===== src/rtl/imem_arbiter.sv =====
// imem_arbiter: shares one single-ported instruction memory between the
// fetch unit and a loader/debug port. Fetch normally has priority; a loader
// denied STARVE_MAX consecutive cycles is forced through, and a loader can
// lock the memory for an exclusive burst.
//
// Handshake: a request is accepted in the cycle its *_gnt_o is high (grants
// are combinational from requests, state and starvation counter); the memory
// is strobed in that same cycle and the matching *_valid_o pulses exactly one
// cycle later. There is no backpressure on the response side.
module imem_arbiter #(
  parameter int AW         = 13,
  parameter int DW         = 32,
  parameter int STARVE_MAX = 4
) (
  input  logic          clk,
  input  logic          rst_n,
  input  logic          if_req_i,
  input  logic [AW-1:0] if_addr_i,
  output logic          if_gnt_o,
  output logic          if_valid_o,
  output logic [DW-1:0] if_data_o,
  input  logic          ld_req_i,
  input  logic          ld_we_i,
  input  logic          ld_lock_i,
  input  logic [AW-1:0] ld_addr_i,
  input  logic [DW-1:0] ld_wdata_i,
  output logic          ld_gnt_o,
  output logic          ld_valid_o,
  output logic [DW-1:0] ld_rdata_o,
  output logic          cpu_stall_o,
  output logic          mem_en_o,
  output logic          mem_we_o,
  output logic [AW-1:0] mem_addr_o,
  output logic [DW-1:0] mem_wdata_o,
  input  logic [DW-1:0] mem_rdata_i,
  output logic          dbg_state_o,
  output logic [3:0]    dbg_starve_cnt_o
);

  typedef enum logic {
    ST_ARB    = 1'b0,
    ST_LOCKED = 1'b1
  } state_e;

  localparam logic [3:0] STARVE_LIM = 4'(STARVE_MAX);

  state_e        state_q, state_d;
  logic [3:0]    starve_q, starve_d;
  logic          arb_mode;
  logic          if_gnt, ld_gnt;
  logic [AW-1:0] addr_q;
  logic [DW-1:0] wdata_q;
  logic          if_valid_q, ld_valid_q, ld_wr_q;

  // Arbitration and next state. A LOCKED cycle with ld_lock low is already
  // arbitrated normally. Grants are suppressed while reset is asserted.
  always_comb begin
    state_d  = state_q;
    starve_d = starve_q;
    if_gnt   = 1'b0;
    ld_gnt   = 1'b0;
    arb_mode = (state_q == ST_ARB) || !ld_lock_i;
    if (rst_n) begin
      if (arb_mode) begin
        if (ld_req_i && (starve_q == STARVE_LIM)) begin
          ld_gnt = 1'b1;
        end else if (if_req_i) begin
          if_gnt = 1'b1;
        end else if (ld_req_i) begin
          ld_gnt = 1'b1;
        end
        if (ld_req_i && !ld_gnt) begin
          starve_d = (starve_q == STARVE_LIM) ? starve_q : starve_q + 4'd1;
        end else begin
          starve_d = 4'd0;
        end
        state_d = (ld_gnt && ld_lock_i) ? ST_LOCKED : ST_ARB;
      end else begin
        ld_gnt   = ld_req_i;
        starve_d = 4'd0;
        state_d  = ST_LOCKED;
      end
    end
  end

  // Arbiter state, starvation counter, held memory bus and response tracking.
  always_ff @(posedge clk or negedge rst_n) begin
    if (!rst_n) begin
      state_q    <= ST_ARB;
      starve_q   <= 4'd0;
      addr_q     <= '0;
      wdata_q    <= '0;
      if_valid_q <= 1'b0;
      ld_valid_q <= 1'b0;
      ld_wr_q    <= 1'b0;
    end else begin
      state_q    <= state_d;
      starve_q   <= starve_d;
      if_valid_q <= if_gnt;
      ld_valid_q <= ld_gnt;
      if (ld_gnt) begin
        ld_wr_q <= ld_we_i;
      end
      if (if_gnt || ld_gnt) begin
        addr_q  <= mem_addr_o;
        wdata_q <= ld_wdata_i;
      end
    end
  end

  // Memory strobes; address and write data hold their last value when idle
  // so the bus does not toggle.
  always_comb begin
    mem_en_o    = if_gnt || ld_gnt;
    mem_we_o    = ld_gnt && ld_we_i;
    mem_addr_o  = addr_q;
    mem_wdata_o = wdata_q;
    if (ld_gnt) begin
      mem_addr_o = ld_addr_i;
    end else if (if_gnt) begin
      mem_addr_o = if_addr_i;
    end
    if (if_gnt || ld_gnt) begin
      mem_wdata_o = ld_wdata_i;
    end
  end

  // Response data is zero whenever its valid is low; write acks carry zero.
  always_comb begin
    if_gnt_o         = if_gnt;
    ld_gnt_o         = ld_gnt;
    cpu_stall_o      = rst_n && if_req_i && !if_gnt;
    if_valid_o       = if_valid_q;
    ld_valid_o       = ld_valid_q;
    if_data_o        = if_valid_q ? mem_rdata_i : '0;
    ld_rdata_o       = (ld_valid_q && !ld_wr_q) ? mem_rdata_i : '0;
    dbg_state_o      = state_q;
    dbg_starve_cnt_o = starve_q;
  end

endmodule

===== config.mk =====
export PLATFORM = asap7
export DESIGN_NAME = imem_arbiter
export DESIGN_NICKNAME = d
export VERILOG_FILES = /design/src/rtl/imem_arbiter.sv
export SDC_FILE = /design/constraint.sdc
export NUM_CORES = 1
export LEC_CHECK = 0
export ABC_AREA = 0
export BUFFER_PORTS_ARGS = -buffer_cell BUFx4_ASAP7_75t_R
export CORE_MARGIN = 1
export CORE_UTILIZATION = 41
export CORNER = BC
export DETAILED_ROUTE_END_ITERATION = 7
export HOLD_SLACK_MARGIN = 8.0
export PLACE_DENSITY = 0.73
export SYNTH_ARGS = -nofsm -noshare
export SYNTH_HDL_FRONTEND = slang
export SYNTH_SLANG_ARGS = --single-unit

===== constraint.sdc =====
# times in ps, capacitances in fF
create_clock -name clk -period 240 [get_ports clk]
set_input_delay 12 -clock clk [delete_from_list [all_inputs] [get_ports clk]]
set_output_delay 12 -clock clk [all_outputs]
set_load 5 [all_outputs]

[After elaboration in Yosys (flattened, before gate mapping)]
Cells that the tools add are included.
Word-level totals
  flip-flop bits (word level): 53
  output and inout bits: 121
  word-level logic and storage cells: 46
  input bits: 96
Operators by class
  equality and inequality tests: 2
  bitwise logic cells: 1
  mux-type cells: 21
  reduce and logical (&&, ||, !) cells: 14
  add/sub/neg operators: 1
Operators by type and width (count)
  $mux W32: 3
  $mux W13: 2
  $mux W1: 13
  $mux W4: 3
  $logic_and A1 B1 Y1: 7
  $add A4 B1 Y4 const B: 1
  $eq A4 B3 Y1 const B: 1
  $logic_not A1 Y1: 4
  $ne A3 B3 Y1 const B: 1
  $logic_or A1 B1 Y1: 2
  $reduce_and A2 Y1: 1
  $not A1 Y1: 1

[Logic depth before layout (Yosys ltp)]
Gate-level depths: netlist of the first run.
  depth in word-level cells: 9
  gate-level depth with buffers: 8
  gate-level depth less buffers: 5

[Worst setup path before layout of the first run]
OpenSTA, ideal clock, no wires.
  path type: register -> output
  from: register starve_q[0] (netlist: dbg_starve_cnt_o[0])
  to: output port mem_addr_o[10]
  slack: 31.0 ps
  cell stages (with the launch flop): 8
  buffers on the path: 2
  required time: 228.0 ps
  arrival: 197.0 ps
  path through: DFFASRHQNx1 > INVx3 > OR4x1 > AO21x1 > BUFx6f > INVx6 > BUFx12f > OA31x2
On the way
  cells in the longest elaborated chain, start to end: 8
  elaborated cells on any way between the ends: 12
  those cells by class: eq/ne: 1; mux: 10; reduce/logical: 1
Ends and longest elaborated chain
  start: declaration: line 48  | logic [3:0] starve_q, starve_d;
  start signal: assignment: line 98  | starve_q <= starve_d;
  $eq A4 B3 Y1: line 65  | if (ld_req_i && (starve_q == STARVE_LIM)) begin
  $logic_and A1 B1 Y1: line 65
  $mux W1: line 65
  $mux W1: line 64  | if (arb_mode) begin
  $mux W1: line 63  | if (rst_n) begin
  $mux W1: line 64
  $mux W1: line 63
  named net ld_gnt_o: line 27  | output logic ld_gnt_o,
  $mux W13: line 118  | if (ld_gnt) begin
  end: declaration: line 33  | output logic [AW-1:0] mem_addr_o,
The timed path passes the listed nets, and every way through them passes these cells. The select of a mux whose other input is x is not followed.

[Final worst setup path of the first run]
  from: register starve_q[2] (netlist: dbg_starve_cnt_o[2])
  to: output port mem_addr_o[5]
On the way
  cells in the longest elaborated chain, start to end: 8
  elaborated cells on any way between the ends: 12
  those cells by class: eq/ne: 1; mux: 10; reduce/logical: 1
Ends and longest elaborated chain (line)
  $eq A4 B3 Y1 (*): 65
  $logic_and A1 B1 Y1 (*): 65
  $mux W1: 65
  $mux W1: 64
  $mux W1: 63
  $mux W1: 64
  $mux W1: 63
  $mux W13 (*): 118
Mark *: on every way between the ends. The rest lies on a longest branch, timed or not. The select of a mux whose other input is x is not followed.

==> results.cfg, run 1 <==
[power_and_ir_drop]
p_total_uw = 1180
p_seq_frac = 0.313
powerDensity_nw_per_um2 = 13600
p_leak_uw = 0.0498
p_int_uw = 747
ir_drop_mv = 4.29
swShare = 0.368
switchingPower_uw = 436
clkPwrFrac = 0.169
comb_power_share = 0.518

[setup_path]
critPathLaunchType = flop
r2r-start = dbg_starve_cnt_o[2]
cp-end-kind = primary output
crit_required_ps = 228
crit_family = compound AO/OA/AOI/OAI gates
ff2ff_setup_slack_ps = 20
cp_slowest_cell = DFFASRHQNx1
path_cells = BUFx3, OR4x1, AO21x2, INVx6, OA31x2, BUFx4f
critPathMaxStageDelay_ps = 48
cp_num_buf_inv = 3
ff2ff_path_depth = 7
crit_type = flop to primary output
reg2reg_to = addr_q[2]
cp_max_fo = 7
worstPathArrival_ps = 230

[clocking]
cts_buffers = 5
cts_sinks = 53
clk_pin_slew_ps = 24
cts_tree = done
cts_buffer_depth = 2
htreeDepth = 2
clock_latency_ps = 44
root_buffer = BUFx4

[grt]
grt_pass1_vias = 4951
grt_overflow_total = 0
grt_max_degree = 41
track_usage = 0.111
grt_pass1_wl_mm = 2.58

[routing]
drc = 0
first_iter_violations = 73
drtPass1Iterations = 3
viasPerCell = 6.58
ant_nets = 0
vias = 5199
wl_per_cell_um = 2.11
drt-total-wl_mm = 1.66

[timing]
hold_viol_final = 0
rsz0062_at_grt = true
max_freq_mhz = 4130
period_share = 1.01
skew_ps = 3.49
slew_headroom = 0.715
min_period_ps = 242
setup_violations = 11
layout_setup_ws_ps = -1.87
tightest_slew_ps = 91.3
finalMaxSlewViolations = 0

[layout]
diodes = 0
fin_nets = 803
syn_to_final_growth_pct = 62.8
post-route-util = 0.690
drive_gt1_frac = 0.647

[synth]
synth_cell_type_count = 28
yosysSeqAreaShare = 0.377
ys.flop_type = DFFASRHQNx1
ys_top_cells_by_area = DFFASRHQNx1, OA31x2, OA211x2, AOI21x1, AND2x2
syn-cell-area_um2 = 53.2
async_flop_share = 1.00
syn_inst = 370
yosys.area.top_type = DFFASRHQNx1
avgSynthCellArea_um2 = 0.144
synth-seq-cells = 53
synthDominantCellAreaShare = 0.377
synth_common_cells = DFFASRHQNx1, INVx1, OA211x2
yosysMostFrequentCell = DFFASRHQNx1
synth_warnings = 1

[floorplanning]
io_pins = 217
initial_utilization = 0.424
die_y_um = 13.4
fp.dieW_um = 13.4
rows = 41
design.core.area_um2 = 126
die-area_um2 = 179

[status]
violations = negative setup slack
status = complete, but fails checks

[placement]
portBuffers = 216
hpwl_mm = 1.22
place_congestion = 0.593

[hold_path]
whs_path_depth = 5
min_path_type = primary input to flop
min_from = ld_wdata_i[30]
holdPathEnd = wdata_q[30]

[flow_run]
max_cap_violations = 0
-- cells by family after synthesis --
| family | after synthesis | share of synthesized area |
|---|---|---|
| XOR/XNOR | 2 | 0.00602 |
| other | 1 | 0.000821 |
| AO/OA/AOI/OAI | 131 | 0.355 |
| buffers and inverters | 93 | 0.107 |
| flip-flops | 53 | 0.377 |
| AND/OR/NAND/NOR | 90 | 0.153 |
-- area by class of cell --
cell class | count | area, µm²
inverter | 57 | 2.67
timing repair buffer | 311 | 30.3
tap | 82 | 2.39
fill | 628 | 38.9
tie | 53 | 2.32
clock buffer | 7 | 0.860
clock inverter | 1 | 0.102
multi-input combinational | 224 | 27.7
timing repair inverter | 2 | 0.175
sequential | 53 | 20.1
-- stage by stage --
step                      area, µm²  worst slack [ps]  setup TNS [ps]  hold slack [ps]  cells
after floorplan                55.5              31.0               0            -4.90    422
after global placement         78.4              34.4               0             16.3    699
after detailed placement       78.4              31.6               0             15.7    699
after CTS                      85.6             -3.25           -17.5             8.03    784
after global routing           86.7             -8.65           -98.1             8.02    790
final                          86.7             -1.87           -11.9             8.57    790
-- layer usage --
layer,vias up,part of all wire,wire (µm),global-route usage
M1,1918,-,-,-
M2,2725,0.35,580,0.239
M3,435,0.47,789,0.228
M4,119,0.12,200,0.0453
M5,2,0.055,92,0.0314
M6,0,0,0,0
M7,-,0,0,0
-- state kept, by name (all words and copies together), names as in the netlist --
name / cells
wdata_q: 32
ld_wr_q: 1
dbg_state_o: 1
if_valid_o: 1
dbg_starve_cnt_o: 4
addr_q: 13
ld_valid_o: 1
-- worst register-to-register path, stage delays in order (launching register included) --
cell and delay [ps]:
DFFASRHQNx1 48, BUFx3 20, OR4x1 32, AO21x2 32
BUFx3 21, INVx4 14, OA31x2 28, BUFx2 12
-- worst max-delay path by stage --
stage,start,end,slack (ps),cells past startpoint
finish,dbg_starve_cnt_o[2],mem_addr_o[5],-2,6
global route,dbg_starve_cnt_o[0],mem_addr_o[12],-9,7
CTS,dbg_starve_cnt_o[0],mem_addr_o[5],-3,7
detailed placement,dbg_starve_cnt_o[0],mem_addr_o[10],32,6
global placement,dbg_starve_cnt_o[0],mem_addr_o[10],34,6
floorplan,dbg_starve_cnt_o[0],mem_addr_o[10],31,7
-- cell usage in the layout (no fill, tap or decap), types with 8 or more instances in the layout --
master / count
OA31x2: 22
AO211x2: 12
DFFASRHQNx1: 53
INVx1: 51
OA211x2: 37
BUFx3: 19
AND4x1: 12
AND2x2: 36
BUFx4: 207
AO21x1: 8
TIEHIx1: 53
AND3x1: 33
BUFx2: 69
AOI21x1: 29
OA21x2: 14
BUFx6f: 17
-- power groups by stage --
stage / clock, µW / sequential (µW) / combinational, µW
2_1_floorplan: 0 / 374 / 347
6_report: 200 / 370 / 613
3_3_place_gp: 0 / 380 / 537
5_1_grt: 211 / 372 / 632
4_1_cts: 203 / 370 / 592
3_5_place_dp: 0 / 381 / 540
-- repair_timing --
action / in CTS / in global routing
resized for setup: 17 / 26
setup buffers: 6 / 3
pin swaps: 9 / 8
cloned: 4 / 1
setup endpoints to repair: 46 / 46
hold buffers: 67 / 2
endpoints found under the hold margin: 100 / 2
Power figures use the tool's default switching activity.
==> run 2, diff against run 1 <==
Settings changed: PLACE_DENSITY 0.73 to 0.84.
==> run 2 against run 1 <==
Effect of this change:
- the run still ends with negative setup slack unresolved
- final area is 2.6% higher
- via count up 2.5%
- register-to-register slack hardly changed
- global-route usage grew 0.37 points
- sequential power about the same
- power shrank 0.22%
- sequential cell count stayed put
- fmax decreased by 0.74%
==> results.cfg, run 2 (synthesis results as in run 1) <==
[timing]
period_share = 1.02
tightest_slew_ps = 95.1
min_period_ps = 244
rsz0062_at_grt = true
skew_ps = 3.27
finalMaxSlewViolations = 0
layout_setup_ws_ps = -3.67
slew_headroom = 0.703
max_freq_mhz = 4100
hold_viol_final = 0
setup_violations = 12

[layout]
syn_to_final_growth_pct = 67.1
mostFrequentLayoutCells = BUFx4, BUFx2, DFFASRHQNx1, TIEHIx1, INVx1
final_common_cell = BUFx4
fin_nets = 831
largest_register_ffs = 32
fill_cells = 548
drive_gt1_frac = 0.662
top_register = wdata_q
post-route-util = 0.709
diodes = 0

[grt]
grt_pass1_vias = 5093
use_m3 = 0.234
gr-max-usage-layer = M3
track_usage = 0.115
grt_overflow_total = 0
m4_usage = 0.0649
grt_pass1_wl_mm = 2.65
grt.m2_usage = 0.234
grt_max_degree = 62

[routing]
drc = 0
ant_nets = 0
vias = 5331
drt-total-wl_mm = 1.74
first_iter_violations = 117
viasPerCell = 6.52
drtPass1Iterations = 4
wl_per_cell_um = 2.13

[clocking]
clock_latency_ps = 45
root_buffer = BUFx4
cts_buffers = 5
cts_buffer_depth = 2
cts_sinks = 53
clk_pin_slew_ps = 24
htreeDepth = 2
cts_tree = done

[setup_path]
path_cells = BUFx3, INVx4, OR4x1, AO21x2, INVx4, OA31x2, BUFx6f
ff2ff_path_depth = 8
crit_path_frequent_cell = INVx4
crit_end = mem_addr_o[1]
crit_type = flop to primary output
cp-end-kind = primary output
critPathMaxStageDelay_ps = 46
crit_path_start = dbg_starve_cnt_o[0]
critPathLaunchType = flop
cp_slowest_cell = DFFASRHQNx1
r2r-start = dbg_starve_cnt_o[0]
ff2ff_setup_slack_ps = 19
reg2reg_to = addr_q[11]
worstPathArrival_ps = 232
cp_max_fo = 6
crit_required_ps = 228

[hold_path]
min_path_type = primary input to flop
min_from = ld_wdata_i[13]

[status]
violations = negative setup slack
status = complete, but fails checks

[floorplanning]
io_pins = 217
initial_utilization = 0.424
die_y_um = 13.4
rows = 41
die-area_um2 = 179
fp.dieW_um = 13.4
design.core.area_um2 = 126

[placement]
portBuffers = 216
place_congestion = 0.589
hpwl_mm = 1.21

[flow_run]
max_cap_violations = 0

[power_and_ir_drop]
p_total_uw = 1180
powerDensity_nw_per_um2 = 13300
ir_drop_mv = 4.93
p_leak_uw = 0.0513
[run 2: per-layer routing]
| metal | wire length, µm | part of all wire |
|---|---|---|
| M6 | 0 | 0 |
| M2 | 562 | 0.32 |
| M7 | 0 | 0 |
| M3 | 837 | 0.48 |
| M5 | 74 | 0.043 |
| M4 | 264 | 0.15 |
[run 2: worst min-delay path by stage]
stage,to,cells past startpoint
final,wdata_q[13],5
after global routing,wdata_q[13],5
after CTS,wdata_q[13],5
after detailed placement,dbg_state_o,1
after global placement,dbg_state_o,1
after floorplan,addr_q[0],0
[run 2: timing repair]
item | 4_1_cts | 5_1_grt
hold buffers | 87 | 2
endpoints found under the setup margin | 43 | 34
gates resized for setup | 36 | 10
setup buffers | 13 | 3
cloned | 4 | 2
pin swaps | 13 | 1
hold endpoints to repair | 100 | 2
[run 2: layout make-up]
cell class | instances | area, µm² | area share
Sequential cell | 53 | 20.1 | 0.226
Tap cell | 82 | 2.39 | 0.0269
Multi-Input combinational cell | 224 | 27.7 | 0.312
Timing Repair Buffer | 339 | 32.6 | 0.366
Clock inverter | 3 | 0.496 | 0.00557
Inverter | 57 | 2.67 | 0.0300
Timing Repair inverter | 2 | 0.175 | 0.00197
Clock buffer | 5 | 0.510 | 0.00574
Tie cell | 53 | 2.32 | 0.0261
[run 2: power by group]
part,internal (µW),total [µW],switching [µW]
clock network,60.7,180,119
logic,325,632,307
registers,342,368,26.1
total,728,1180,452
[run 2: through the flow]
stage | cell area, µm² | setup slack (ps) | TNS, ps | instances | hold WS [ps]
detailed placement | 78.4 | 30.4 | 0 | 699 | 15.2
floorplan | 55.5 | 31.0 | 0 | 422 | -4.90
global placement | 78.4 | 34.4 | 0 | 699 | 15.5
CTS | 88.2 | -1.31 | -4.21 | 811 | 8.03
finish | 89.0 | -3.67 | -32.3 | 818 | 8.99
global route | 89.0 | -11.2 | -138 | 818 | 8.51
[run 2: critical path: cells and delay by family, from the launching register on]
family / cells / cell delay (ps)
AOI/OAI and AO/OA: 2 / 55
buffers and inverters: 4 / 53
DFF: 1 / 46
and+or+nand+nor: 1 / 29
